===== src/rtl/player_pkg.sv =====
// Shared types and key codes for the player motion controller.
package player_pkg;

    typedef logic [11:0] coord_t;

    typedef enum logic [1:0] {
        GROUND = 2'd0,
        RISE   = 2'd1,
        FALL   = 2'd2
    } jump_state_t;

    localparam logic [6:0] KEY_D     = 7'h44;
    localparam logic [6:0] KEY_d     = 7'h64;
    localparam logic [6:0] KEY_A     = 7'h41;
    localparam logic [6:0] KEY_a     = 7'h61;
    localparam logic [6:0] KEY_W     = 7'h57;
    localparam logic [6:0] KEY_w     = 7'h77;
    localparam logic [6:0] KEY_SPACE = 7'h20;

endpackage


===== src/rtl/tick_divider.sv =====
// Tick-paced modulo-DIV counter; step pulses on the tick that wraps it.
module tick_divider #(
    parameter int DIV = 2
) (
    input  logic clk,
    input  logic rst,
    input  logic tick,
    input  logic clear,
    input  logic run,
    output logic step
);

    localparam logic [7:0] LAST = 8'(DIV - 1);

    logic [7:0] cnt_reg;
    logic [7:0] cnt_next;

    always_comb begin
        step     = run && tick && (cnt_reg == LAST);
        cnt_next = cnt_reg;
        if (clear) begin
            cnt_next = '0;
        end else if (run) begin
            cnt_next = (cnt_reg == LAST) ? 8'd0 : cnt_reg + 8'd1;
        end
    end

    always_ff @(posedge clk or negedge rst) begin
        if (!rst) begin
            cnt_reg <= '0;
        end else if (tick) begin
            cnt_reg <= cnt_next;
        end
    end

endmodule


===== src/rtl/player_motion_ctrl.sv =====
// Frame-tick-paced player walking with a one-shot jump state machine.
module player_motion_ctrl
    import player_pkg::*;
#(
    parameter int X_INIT      = 40,
    parameter int Y_GROUND    = 100,
    parameter int X_MIN       = 0,
    parameter int X_MAX       = 984,
    parameter int STEP_DIV    = 10,
    parameter int JUMP_HEIGHT = 32,
    parameter int JUMP_DIV    = 2
) (
    input  logic       clk,
    input  logic       rst,
    input  logic       tick,
    input  logic [6:0] keyCode,
    output coord_t     xpos,
    output coord_t     ypos,
    output logic       dir,
    output logic       airborne
);

    localparam coord_t     X_INIT_C   = coord_t'(X_INIT);
    localparam coord_t     Y_GROUND_C = coord_t'(Y_GROUND);
    localparam coord_t     X_MIN_C    = coord_t'(X_MIN);
    localparam coord_t     X_MAX_C    = coord_t'(X_MAX);
    localparam logic [7:0] HEIGHT_C   = 8'(JUMP_HEIGHT);

    jump_state_t state_reg, state_next;
    coord_t      xpos_reg, xpos_next;
    coord_t      ypos_reg, ypos_next;
    logic        dir_reg, dir_next;
    logic        airborne_reg, airborne_next;
    logic        armed_reg, armed_next;
    logic [7:0]  rise_reg, rise_next;

    logic key_right, key_left, key_jump, key_horiz;
    logic h_run, h_step, v_run, v_step;

    always_comb begin
        key_right = (keyCode == KEY_D) || (keyCode == KEY_d);
        key_left  = (keyCode == KEY_A) || (keyCode == KEY_a);
        key_jump  = (keyCode == KEY_W) || (keyCode == KEY_w) || (keyCode == KEY_SPACE);
        key_horiz = key_right || key_left;
        // Counting only while the held key agrees with the facing direction.
        h_run     = key_horiz && (key_left == dir_reg);
        v_run     = (state_reg != GROUND);
    end

    tick_divider #(.DIV(STEP_DIV)) u_h_div (
        .clk   (clk),
        .rst   (rst),
        .tick  (tick),
        .clear (!h_run),
        .run   (h_run),
        .step  (h_step)
    );

    tick_divider #(.DIV(JUMP_DIV)) u_v_div (
        .clk   (clk),
        .rst   (rst),
        .tick  (tick),
        .clear (!v_run),
        .run   (v_run),
        .step  (v_step)
    );

    always_comb begin
        state_next = state_reg;
        xpos_next  = xpos_reg;
        ypos_next  = ypos_reg;
        dir_next   = dir_reg;
        rise_next  = rise_reg;
        armed_next = armed_reg;

        if (key_horiz && (key_left != dir_reg)) begin
            dir_next = key_left;
        end
        if (h_step) begin
            if (key_right && (xpos_reg < X_MAX_C)) begin
                xpos_next = xpos_reg + 12'd1;
            end else if (key_left && (xpos_reg > X_MIN_C)) begin
                xpos_next = xpos_reg - 12'd1;
            end
        end

        if (!key_jump) begin
            armed_next = 1'b1;
        end

        case (state_reg)
            GROUND: begin
                if (key_jump && armed_reg) begin
                    state_next = RISE;
                    rise_next  = '0;
                    armed_next = 1'b0;
                end
            end
            RISE: begin
                if (v_step) begin
                    ypos_next = ypos_reg - 12'd1;
                    rise_next = rise_reg + 8'd1;
                    if (rise_next == HEIGHT_C) begin
                        state_next = FALL;
                    end
                end
            end
            FALL: begin
                if (v_step) begin
                    ypos_next = ypos_reg + 12'd1;
                    if (ypos_next == Y_GROUND_C) begin
                        state_next = GROUND;
                    end
                end
            end
            default: state_next = GROUND;
        endcase

        airborne_next = (state_next != GROUND);
    end

    always_ff @(posedge clk or negedge rst) begin
        if (!rst) begin
            state_reg    <= GROUND;
            xpos_reg     <= X_INIT_C;
            ypos_reg     <= Y_GROUND_C;
            dir_reg      <= 1'b0;
            airborne_reg <= 1'b0;
            armed_reg    <= 1'b1;
            rise_reg     <= '0;
        end else if (tick) begin
            state_reg    <= state_next;
            xpos_reg     <= xpos_next;
            ypos_reg     <= ypos_next;
            dir_reg      <= dir_next;
            airborne_reg <= airborne_next;
            armed_reg    <= armed_next;
            rise_reg     <= rise_next;
        end
    end

    assign xpos     = xpos_reg;
    assign ypos     = ypos_reg;
    assign dir      = dir_reg;
    assign airborne = airborne_reg;

endmodule


===== config.mk =====
export PLATFORM = asap7
export DESIGN_NAME = player_motion_ctrl
export DESIGN_NICKNAME = d
export VERILOG_FILES = /design/src/rtl/player_pkg.sv /design/src/rtl/tick_divider.sv /design/src/rtl/player_motion_ctrl.sv
export SDC_FILE = /design/constraint.sdc
export NUM_CORES = 1
export LEC_CHECK = 0
export ABC_AREA = 1
export BUFFER_PORTS_ARGS = -buffer_cell BUFx2_ASAP7_75t_R
export CORE_MARGIN = 1
export CORE_UTILIZATION = 61
export CORNER = TC
export DETAILED_ROUTE_END_ITERATION = 12
export PLACE_DENSITY = 0.83
export RECOVER_POWER = 50
export SETUP_SLACK_MARGIN = 50.0
export SYNTH_ARGS = -nofsm -noshare
export SYNTH_HDL_FRONTEND = slang
export SYNTH_SLANG_ARGS = --single-unit

===== constraint.sdc =====
# times in ps, capacitances in fF
create_clock -name clk -period 440 [get_ports clk]
set_input_delay 44 -clock clk [delete_from_list [all_inputs] [get_ports clk]]
set_output_delay 44 -clock clk [all_outputs]
set_load 1 [all_outputs]

==> results.json, run 1 <==
{
  "finalCriticalPeriod_ps": 374,
  "crit_start": "xpos[7]",
  "hp-start": "tick",
  "io_buffers": 35,
  "die_w_um": 11.6,
  "gr-total-overflow": 0,
  "ctsHoldBuffers": 0,
  "syn_inst": 441,
  "ys_ff_latch": 53,
  "cts_tree": "built",
  "grt_pass1_vias": 3776,
  "gp_congestion": 0.599,
  "num_vias": 3935,
  "coreArea_um2": 90.3,
  "finalNetCount": 542,
  "slew_headroom": 0.446,
  "viasPerCell": 6.55,
  "finalSetupViolCount": 0,
  "cts_setup_buffers": 0,
  "grt_pass1_wl_mm": 1.67,
  "start_util": 0.622,
  "dp_hpwl_um": 757,
  "avgSynthCellArea_um2": 0.127,
  "drc": 0,
  "slew_viol_final": 0,
  "fillers": 508,
  "crit_type": "reg2reg",
  "final_core_util": 0.696,
  "antenna_left": 0,
  "final_cell_mix": "75 x INVx1, 61 x NOR2x1, 53 x DFFASRHQNx1, 53 x TIEHIx1, 42 x BUFx2",
  "totalWireLength_um": 957,
  "cts_htree_levels": 2,
  "syn_to_final_growth_pct": 11.9,
  "arrival_ps": 418,
  "status": "finished, final reports clean",
  "drive_gt1_frac": 0.230,
  "fin_skew_ps": 6.82,
  "rsz0062_at_grt": "false",
  "maxCapViolations": 0,
  "final_common_cell": "INVx1",
  "hp-class": "in2reg",
  "die_h_um": 11.6,
  "synth-compound-area-share": 0.182,
  "cts_root_buffer": "BUFx2",
  "critPathCaptureType": "flip-flop",
  "p_per_area_nw_per_um2": 6000,
  "dr.pass1.iters": 4,
  "synth_comb_area_leader": "simple AND/OR/NAND/NOR gates",
  "grt_usage": 0.0907,
  "tightest_slew_ps": 177,
  "synthArstFlopShare": 1.00,
  "clock_latency_ps": 59,
  "synthSimpleGateAreaFrac": 0.297,
  "ir_worst_vdd_mv": 3.06,
  "final_hold_viol_count": 0,
  "p_leak_nw": 49.4,
  "drt_iter0_markers": 73,
  "critical_path_peak_fanout": 8,
  "timing.rr.start": "xpos[7]",
  "antenna_cells": 0,
  "yosysWarnings": 1,
  "die-area_um2": 135,
  "clk_pin_slew_ps": 48,
  "clock_path_buffers": 2,
  "cts_buffers": 5,
  "required_ps": 484,
  "max_clock_freq_mhz": 2680,
  "setup_tns_ps": 0,
  "synth-adder-area-share": 0.00363,
  "grt_start_max_net_pins": 39,
  "syn_area_um2": 56.2,
  "postCtsResizedCells": 0,
  "wl_per_cell_um": 1.59,
  "synth_flop_cell": "DFFASRHQNx1",
  "synth.distinct_cells": 37,
  "cts.sinks": 53,
  "core.rowCount": 35,
  "synth-xor-area-share": 0.0802,
  "fin_crit_sh": 0.849,
  "synth-seq-area-share": 0.357,
  "io_pins": 36,
  "cp-start-kind": "flip-flop"
}
## cell usage after synthesis, types with 9 or more instances
master | number | area [um2]
AND3x1 | 17 | 1.49
XOR2x2 | 26 | 4.17
NOR2x1 | 61 | 5.34
OAI21x1 | 14 | 1.63
OR3x1 | 15 | 1.31
DFFASRHQNx1 | 53 | 20.1
AND2x2 | 18 | 1.57
AND4x1 | 9 | 0.919
OA21x2 | 16 | 1.63
INVx1 | 75 | 3.28
NAND2x1 | 29 | 2.54
AO21x1 | 36 | 3.15
AOI21x1 | 22 | 2.57
## cell type report
class	instances	area, um2	share of cell area
well taps	70	2.04	0.0325
repair buffers	39	2.89	0.0459
clock buffers	6	0.437	0.00696
clock inverters	1	0.102	0.00162
multi-input cells	300	31.5	0.500
flip-flops and latches	53	20.1	0.319
inverters	79	3.54	0.0563
tie cells	53	2.32	0.0369
## logic make-up (layout without fill, tap and decap cells)
kind of cell	after synthesis	count (layout)
buffers and inverters	87	125
DFF	53	53
AOI/OAI and AO/OA	97	97
and+or+nand+nor	174	174
xor gates and xnor gates	28	28
other	1	53
adders and majority gates	1	1
## per-stage QoR
| step | power [mW] | worst slack, ps | hold WS, ps | area [um2] | std cells |
|---|---|---|---|---|---|
| 5_1_grt | 0.393 | 50.3 | 6.44 | 62.9 | 601 |
| 3_3_place_gp | 0.319 | 64.0 | 62.5 | 62.5 | 594 |
| 6_report | 0.377 | 66.4 | 8.15 | 62.9 | 601 |
| 4_1_cts | 0.380 | 70.3 | 7.21 | 63.0 | 601 |
| 3_5_place_dp | 0.321 | 52.8 | 63.9 | 62.5 | 594 |
| 2_1_floorplan | 0.287 | 81.1 | 17.3 | 58.5 | 493 |
## worst max-delay path, stage by stage (launching register included)
cell         delay (ps)
DFFASRHQNx1          92
NOR2x2               19
AND2x2               25
AOI21x1              43
NAND2x2              26
FAx1                 28
INVx1                21
OAI21x1              17
OAI21x1              19
AOI21x1              16
XNOR2x2              37
OAI21x1              12
## report_power, final
| group | total (mW) | switching (mW) | internal, mW |
|---|---|---|---|
| clock | 0.0602 | 0.0447 | 0.0155 |
| combinational | 0.156 | 0.0817 | 0.0742 |
| sequential | 0.161 | 0.0262 | 0.135 |
## layer usage
layer  routed length, um  up-vias  GRT usage
M7                     0        -          0
M6                     0        0          0
M5                    22        0     0.0156
M4                    65       27     0.0204
M3                   491      161      0.194
M2                   376     2208      0.211
M1                     -     1539          -
## worst paths after layout
check                      cells after the start  slack (ps)                  to
setup / recovery                              11          66             xpos[8]
hold / removal                                 2           8        state_reg[1]
setup reg to reg                              11          66             xpos[8]
hold reg to reg                                1          62         rise_reg[5]
max in group asynchronous                      2         316  u_v_div.cnt_reg[5]
min in group asynchronous                      1          10            xpos[11]
(Power assumes the default switching activity.)
==> inputs of run 2 (changes only) <==
--- a/config.mk
+++ b/config.mk
@@ -5,13 +5,13 @@
 export SDC_FILE = /design/constraint.sdc
 export NUM_CORES = 1
 export LEC_CHECK = 0
-export ABC_AREA = 1
+export ABC_AREA = 0
 export BUFFER_PORTS_ARGS = -buffer_cell BUFx2_ASAP7_75t_R
 export CORE_MARGIN = 1
-export CORE_UTILIZATION = 61
+export CORE_UTILIZATION = 54
 export CORNER = TC
 export DETAILED_ROUTE_END_ITERATION = 12
-export PLACE_DENSITY = 0.83
+export PLACE_DENSITY = 0.78
 export RECOVER_POWER = 50
 export SETUP_SLACK_MARGIN = 50.0
 export SYNTH_ARGS = -nofsm -noshare
==> constraint.sdc (replaced) <==
# times in ps, capacitances in fF
create_clock -name clk -period 320 [get_ports clk]
set_input_delay 32 -clock clk [delete_from_list [all_inputs] [get_ports clk]]
set_output_delay 32 -clock clk [all_outputs]
set_load 1 [all_outputs]
==> run 2 against run 1 <==
Compared with the run above: final cell count rose by 3.2%; sequential share of layout area fell by 1.6 points; critical path depth unchanged; global-route usage is 0.43 points higher; the run now ends with negative setup slack unresolved; critical path type unchanged; clock power is 86% higher.
==> results.json, run 2 <==
{
  "grt_pass1_vias": 3891,
  "critPathCaptureType": "flip-flop",
  "gp_congestion": 0.546,
  "yosysTopAreaCell": "DFFASRHQNx1",
  "ir_worst_vdd_mv": 3.82,
  "r2r_slack_ps": -64,
  "final_common_cell": "BUFx3",
  "slew_viol_final": 0,
  "cts_buffers": 5,
  "max_clock_freq_mhz": 2600,
  "p_per_area_nw_per_um2": 7350,
  "syn_area_um2": 51.8,
  "viasPerCell": 6.73,
  "syn_to_final_growth_pct": 27.5,
  "violations": "negative setup slack",
  "finalCriticalPeriod_ps": 384,
  "die_h_um": 11.8,
  "synth_flop_cell": "DFFASRHQNx1",
  "num_vias": 4171,
  "maxCapViolations": 0,
  "p_sw_mw": 0.160,
  "cts_root_buffer": "BUFx2",
  "final_cell_mix": "75 x BUFx3, 54 x INVx1, 53 x DFFASRHQNx1, 53 x TIEHIx1, 43 x BUFx2",
  "switching_share": 0.330,
  "synth.distinct_cells": 37,
  "rsz0062_at_grt": "true",
  "cts_tree": "built",
  "placed_cells": 578,
  "avgSynthCellArea_um2": 0.134,
  "antenna_left": 0,
  "setup_tns_ps": -203,
  "fillers": 508,
  "finalNetCount": 560,
  "synthTopCellsByArea": "DFFASRHQNx1 39%, XNOR2x2 6.8%, INVx1 4.8%, AO21x1 4.6%, OR3x1 4.2%",
  "r2r_end": "xpos[10]",
  "ys_ff_latch": 53,
  "grt_usage": 0.0950,
  "dr.pass1.iters": 3,
  "crit_type": "reg2reg",
  "cell_internal_pwr_mw": 0.325,
  "design_area_um2": 66.1,
  "fin_skew_ps": 6.11,
  "required_ps": 368,
  "critical_path_peak_fanout": 3,
  "cts.sinks": 53,
  "arrival_ps": 432,
  "totalWireLength_mm": 1.06,
  "start_util": 0.564,
  "clock_latency_ps": 59,
  "fin_crit_sh": 1.20,
  "core.rowCount": 35,
  "stdcell_count": 620,
  "tightest_slew_ps": 173,
  "clk_pin_slew_ps": 46,
  "crit_start": "xpos[6]",
  "clkPwrFrac": 0.230,
  "seq_area_um2": 20.1,
  "drive_gt1_frac": 0.385,
  "postLayoutSetupSlackWorst_ps": -64.5,
  "final_hold_viol_count": 0,
  "combPwrFrac": 0.357,
  "syn_inst": 386,
  "reg2reg_depth": 11,
  "finalSetupViolCount": 6,
  "cp-endpoint": "xpos[10]",
  "cts_htree_levels": 2,
  "io_buffers": 35,
  "drc": 0,
  "hp-class": "in2async",
  "dp_hpwl_um": 775,
  "synthArstFlopShare": 1.00,
  "place_area_um2": 62.0,
  "grt_start_max_net_pins": 36,
  "die_w_um": 11.8,
  "die-area_um2": 139,
  "yosysMostFrequentCell": "INVx1",
  "coreArea_um2": 91.9,
  "io_pins": 36,
  "timing.rr.start": "xpos[6]",
  "slew_headroom": 0.460,
  "synth_top_area_frac": 0.388,
  "multi_input_area_um2": 28.2,
  "antenna_cells": 0,
  "wl_per_cell_um": 1.71,
  "status": "finished, violations left",
  "gr-total-overflow": 0,
  "yosysWarnings": 1,
  "synthTopCellsByCount": "57 x INVx1, 53 x DFFASRHQNx1, 27 x AO21x1",
  "p_leak_nw": 62.1,
  "grt_pass1_wl_mm": 1.77,
  "drt_iter0_markers": 156,
  "cp-start-kind": "flip-flop",
  "pwr-share-seq": 0.413,
  "clock_path_buffers": 2,
  "synth-seq-area-share": 0.388,
  "final_core_util": 0.720
}
[run 2: changes by cell type after synthesis, moves of 7 or more]
cell	change
AND3x1	+7
AND5x1	+7
AOI21x1	-17
AO21x1	-9
NOR2x1	-46
OR3x1	+10
INVx1	-18
XOR2x2	-22
OR2x2	+12
NAND2x1	-7
XNOR2x2	+21
[run 2: final cells by class]
class | instances | area share
multi-input cells | 261 | 0.427
flip-flops and latches | 53 | 0.304
repair buffers | 117 | 0.150
inverters | 58 | 0.0393
tie cells | 53 | 0.0351
well taps | 70 | 0.0309
clock buffers | 8 | 0.0139
[run 2: kinds of logic (layout without fill, tap and decap cells)]
| group | after synthesis | in the layout | share of synthesized area |
|---|---|---|---|
| buffers and inverters | 71 | 183 | 0.0740 |
| AO/OA/AOI/OAI | 76 | 76 | 0.162 |
| AND/OR/NAND/NOR | 154 | 154 | 0.277 |
| adder cells (fa/ha/maj) | 1 | 1 | 0.00394 |
| XOR/XNOR | 30 | 30 | 0.0940 |
| flip-flops | 53 | 53 | 0.388 |
| other | 1 | 53 | 0.000844 |
[run 2: how the worst min path moves through the flow]
stage                     startpoint   endpoint  slack, ps  cells past startpoint
final                            rst    xpos[0]         10                      2
after floorplan                  rst  armed_reg          5                      0
after CTS                 keyCode[3]        dir         14                      4
after global routing      keyCode[3]        dir         12                      4
after detailed placement         rst    xpos[4]         68                      1
after global placement           rst    xpos[4]         66                      1
[run 2: timing repair]
item / 4_1_cts / 5_1_grt
endpoints found under the setup margin: 29 / 32
hold buffers: 1 / 0
endpoints found under the hold margin: 1 / 0
pin swaps: 20 / 21
setup buffers: 20 / 13
gates resized for setup: 5 / 2
[run 2: power by group through the flow]
stage / clock network (mW) / logic, mW / registers [mW]
floorplan: 0 / 0.0859 / 0.214
global placement: 0 / 0.131 / 0.210
detailed placement: 0 / 0.134 / 0.210
CTS: 0.113 / 0.156 / 0.202
global route: 0.118 / 0.181 / 0.203
finish: 0.112 / 0.174 / 0.201
[run 2: layer usage]
layer / global-route usage / share of wire / vias to the layer above / routed length [um]
M1: - / - / 1587 / -
M2: 0.213 / 0.35 / 2320 / 367
M3: 0.209 / 0.54 / 246 / 568
M4: 0.0209 / 0.098 / 18 / 104
M5: 0.0162 / 0.017 / 0 / 18
M6: 0 / 0 / 0 / 0
M7: 0 / 0 / - / 0
[run 2: through the flow]
stage / setup WS, ps / total power [mW] / hold slack (ps)
floorplan: -111 / 0.300 / 5.33
global placement: -50.0 / 0.341 / 65.7
detailed placement: -58.1 / 0.345 / 67.9
CTS: -56.6 / 0.471 / 13.5
global route: -68.3 / 0.502 / 12.2
finish: -64.5 / 0.486 / 9.82
[run 2: worst max-delay path: stages, from the launching register on]
cell and delay, ps:
DFFASRHQNx1 71, OR4x1 47, AO21x2 30, AND3x2 21, INVx2 11, FAx1 26
BUFx3 29, OR3x1 30, AO21x1 24, OA21x2 19, OA211x2 32, XOR2x2 34
==> inputs of run 3 (changes only) <==
--- a/config.mk
+++ b/config.mk
@@ -8,10 +8,10 @@
 export ABC_AREA = 0
 export BUFFER_PORTS_ARGS = -buffer_cell BUFx2_ASAP7_75t_R
 export CORE_MARGIN = 1
-export CORE_UTILIZATION = 54
+export CORE_UTILIZATION = 65
 export CORNER = TC
 export DETAILED_ROUTE_END_ITERATION = 12
-export PLACE_DENSITY = 0.78
+export PLACE_DENSITY = 0.88
 export RECOVER_POWER = 50
 export SETUP_SLACK_MARGIN = 50.0
 export SYNTH_ARGS = -nofsm -noshare
==> constraint.sdc (replaced) <==
# times in ps, capacitances in fF
create_clock -name clk -period 490 [get_ports clk]
set_input_delay 49 -clock clk [delete_from_list [all_inputs] [get_ports clk]]
set_output_delay 49 -clock clk [all_outputs]
set_load 1 [all_outputs]
==> run 3 against run 2 <==
Compared with the run above: sequential share of layout area up 3.8 points; largest power group unchanged; maximum frequency down 9.8%; first-iteration DRC count down 48%; global-route usage up 0.21 points; die area down 14%; combinational power down 61%; the flow now finishes without violations; sequential power down 31%; utilization up 4.9 points.
==> results.json, run 3 (synthesized netlist as in run 2, its figures left out) <==
{
  "drc": 0,
  "power_mw": 0.277,
  "core.rowCount": 32,
  "rsz0062_at_grt": "false",
  "final_hold_viol_count": 0,
  "io_buffers": 35,
  "totalWireLength_um": 951,
  "maxCapViolations": 0,
  "slew_viol_final": 0,
  "coreArea_um2": 76.5,
  "setup_tns_ps": 0,
  "design_area_um2": 58.8,
  "fin_skew_ps": 7.52,
  "grt_start_max_net_pins": 38,
  "cts_tree": "built",
  "r2r_slack_ps": 64,
  "finalSetupViolCount": 0,
  "clk_pin_slew_ps": 51,
  "r2r_end": "xpos[8]",
  "seq_area_um2": 20.1,
  "busiest_layer": "M2",
  "start_util": 0.677,
  "grt_pass1_wl_mm": 1.56,
  "cts_buffers": 5,
  "grt_pass1_vias": 3422,
  "syn_to_final_growth_pct": 13.5,
  "cp-start-kind": "flip-flop",
  "viasPerCell": 7.02,
  "critical_path_peak_fanout": 6,
  "final_common_cell": "INVx1",
  "gr-total-overflow": 0,
  "max_clock_freq_mhz": 2350,
  "arrival_ps": 473,
  "use_m3": 0.199,
  "clock_latency_ps": 61,
  "dp_hpwl_um": 724,
  "multi_input_area_um2": 27.9,
  "timing.rr.start": "xpos[7]",
  "crit_type": "reg2reg",
  "io_pins": 36,
  "cts_root_buffer": "BUFx2",
  "ir_worst_vdd_mv": 1.74,
  "finalCriticalPeriod_ps": 426,
  "critPathCaptureType": "flip-flop",
  "die_h_um": 10.9,
  "finalNetCount": 487,
  "wl_per_cell_um": 1.76,
  "hp-class": "in2async",
  "cts.sinks": 53,
  "die_w_um": 10.9,
  "status": "finished, final reports clean",
  "grt_use_m2": 0.226,
  "final_cell_mix": "57 x INVx1, 53 x DFFASRHQNx1, 53 x TIEHIx1",
  "slew_headroom": 0.477,
  "cts_htree_levels": 2,
  "grt_usage": 0.0971,
  "ctsHoldBuffers": 0,
  "m4_usage": 0.0209,
  "antenna_left": 0,
  "num_vias": 3797,
  "reg2reg_depth": 11,
  "die-area_um2": 119,
  "drive_gt1_frac": 0.279,
  "place_area_um2": 57.8,
  "dr.pass1.iters": 3,
  "drt_iter0_markers": 81,
  "gp_congestion": 0.537,
  "fin_crit_sh": 0.870,
  "fillers": 396,
  "clock_path_buffers": 2,
  "required_ps": 537,
  "antenna_cells": 0,
  "p_leak_nw": 48.4,
  "tightest_slew_ps": 167,
  "p_per_area_nw_per_um2": 4710
}
run 3: cell count changes in the layout (fill, tap and decap cells not counted), sizes merged:
cell / delta
BUF: -74
INV: +1
run 3: per-layer routing:
layer / share of wire / up-vias / wire [um]
M5: 0.028 / 0 / 27
M4: 0.11 / 27 / 103
M2: 0.35 / 2074 / 331
M6: 0 / 0 / 0
M3: 0.51 / 256 / 489
M7: 0 / - / 0
M1: - / 1440 / -
run 3: repair_timing:
action	in CTS	in global routing
setup endpoints to repair	0	1
setup buffers	0	3
gates resized for setup	0	0
run 3: area by class of cell:
cell class / instances / share of cell area
repair buffers: 44 / 0.0562
well taps: 64 / 0.0317
clock inverters: 1 / 0.00173
flip-flops and latches: 53 / 0.341
clock buffers: 7 / 0.0126
inverters: 58 / 0.0434
multi-input cells: 261 / 0.473
tie cells: 53 / 0.0394
run 3: worst max path at each step:
stage	from	endpoint	slack, ps	cells after the start
after floorplan	xpos[7]	xpos[8]	51	12
after global placement	xpos[6]	xpos[8]	68	11
after detailed placement	xpos[6]	xpos[8]	59	11
after CTS	xpos[6]	xpos[8]	58	11
after global routing	xpos[7]	xpos[8]	56	11
final	xpos[7]	xpos[8]	64	11
run 3: worst max-delay path, cell delays in order, from the launching register on:
cell	delay (ps)
DFFASRHQNx1	85
OR4x1	59
AO21x2	37
AND3x2	24
INVx2	11
FAx1	31
OR2x2	36
AND4x1	23
OA22x2	28
OR4x1	38
AO21x1	25
XNOR2x1	13
run 3: through the flow:
step / setup WS [ps] / hold WS, ps / instances / util
6_report: 63.8 / 12.8 / 541 / 0.769
5_1_grt: 56.4 / 14.1 / 541 / 0.769
4_1_cts: 57.9 / 15.0 / 538 / 0.766
3_5_place_dp: 59.4 / 65.4 / 530 / 0.755
3_3_place_gp: 68.4 / 63.1 / 530 / 0.755
2_1_floorplan: 51.3 / 22.3 / 438 / -
run 3: power by group:
part           internal [mW]  leakage, nW  total, mW  switching [mW]
combinational         0.0352         38.4     0.0685          0.0333
clock                 0.0273         1.01     0.0689          0.0417
sequential             0.117         8.95      0.139          0.0222
total                  0.180         48.4      0.277          0.0972
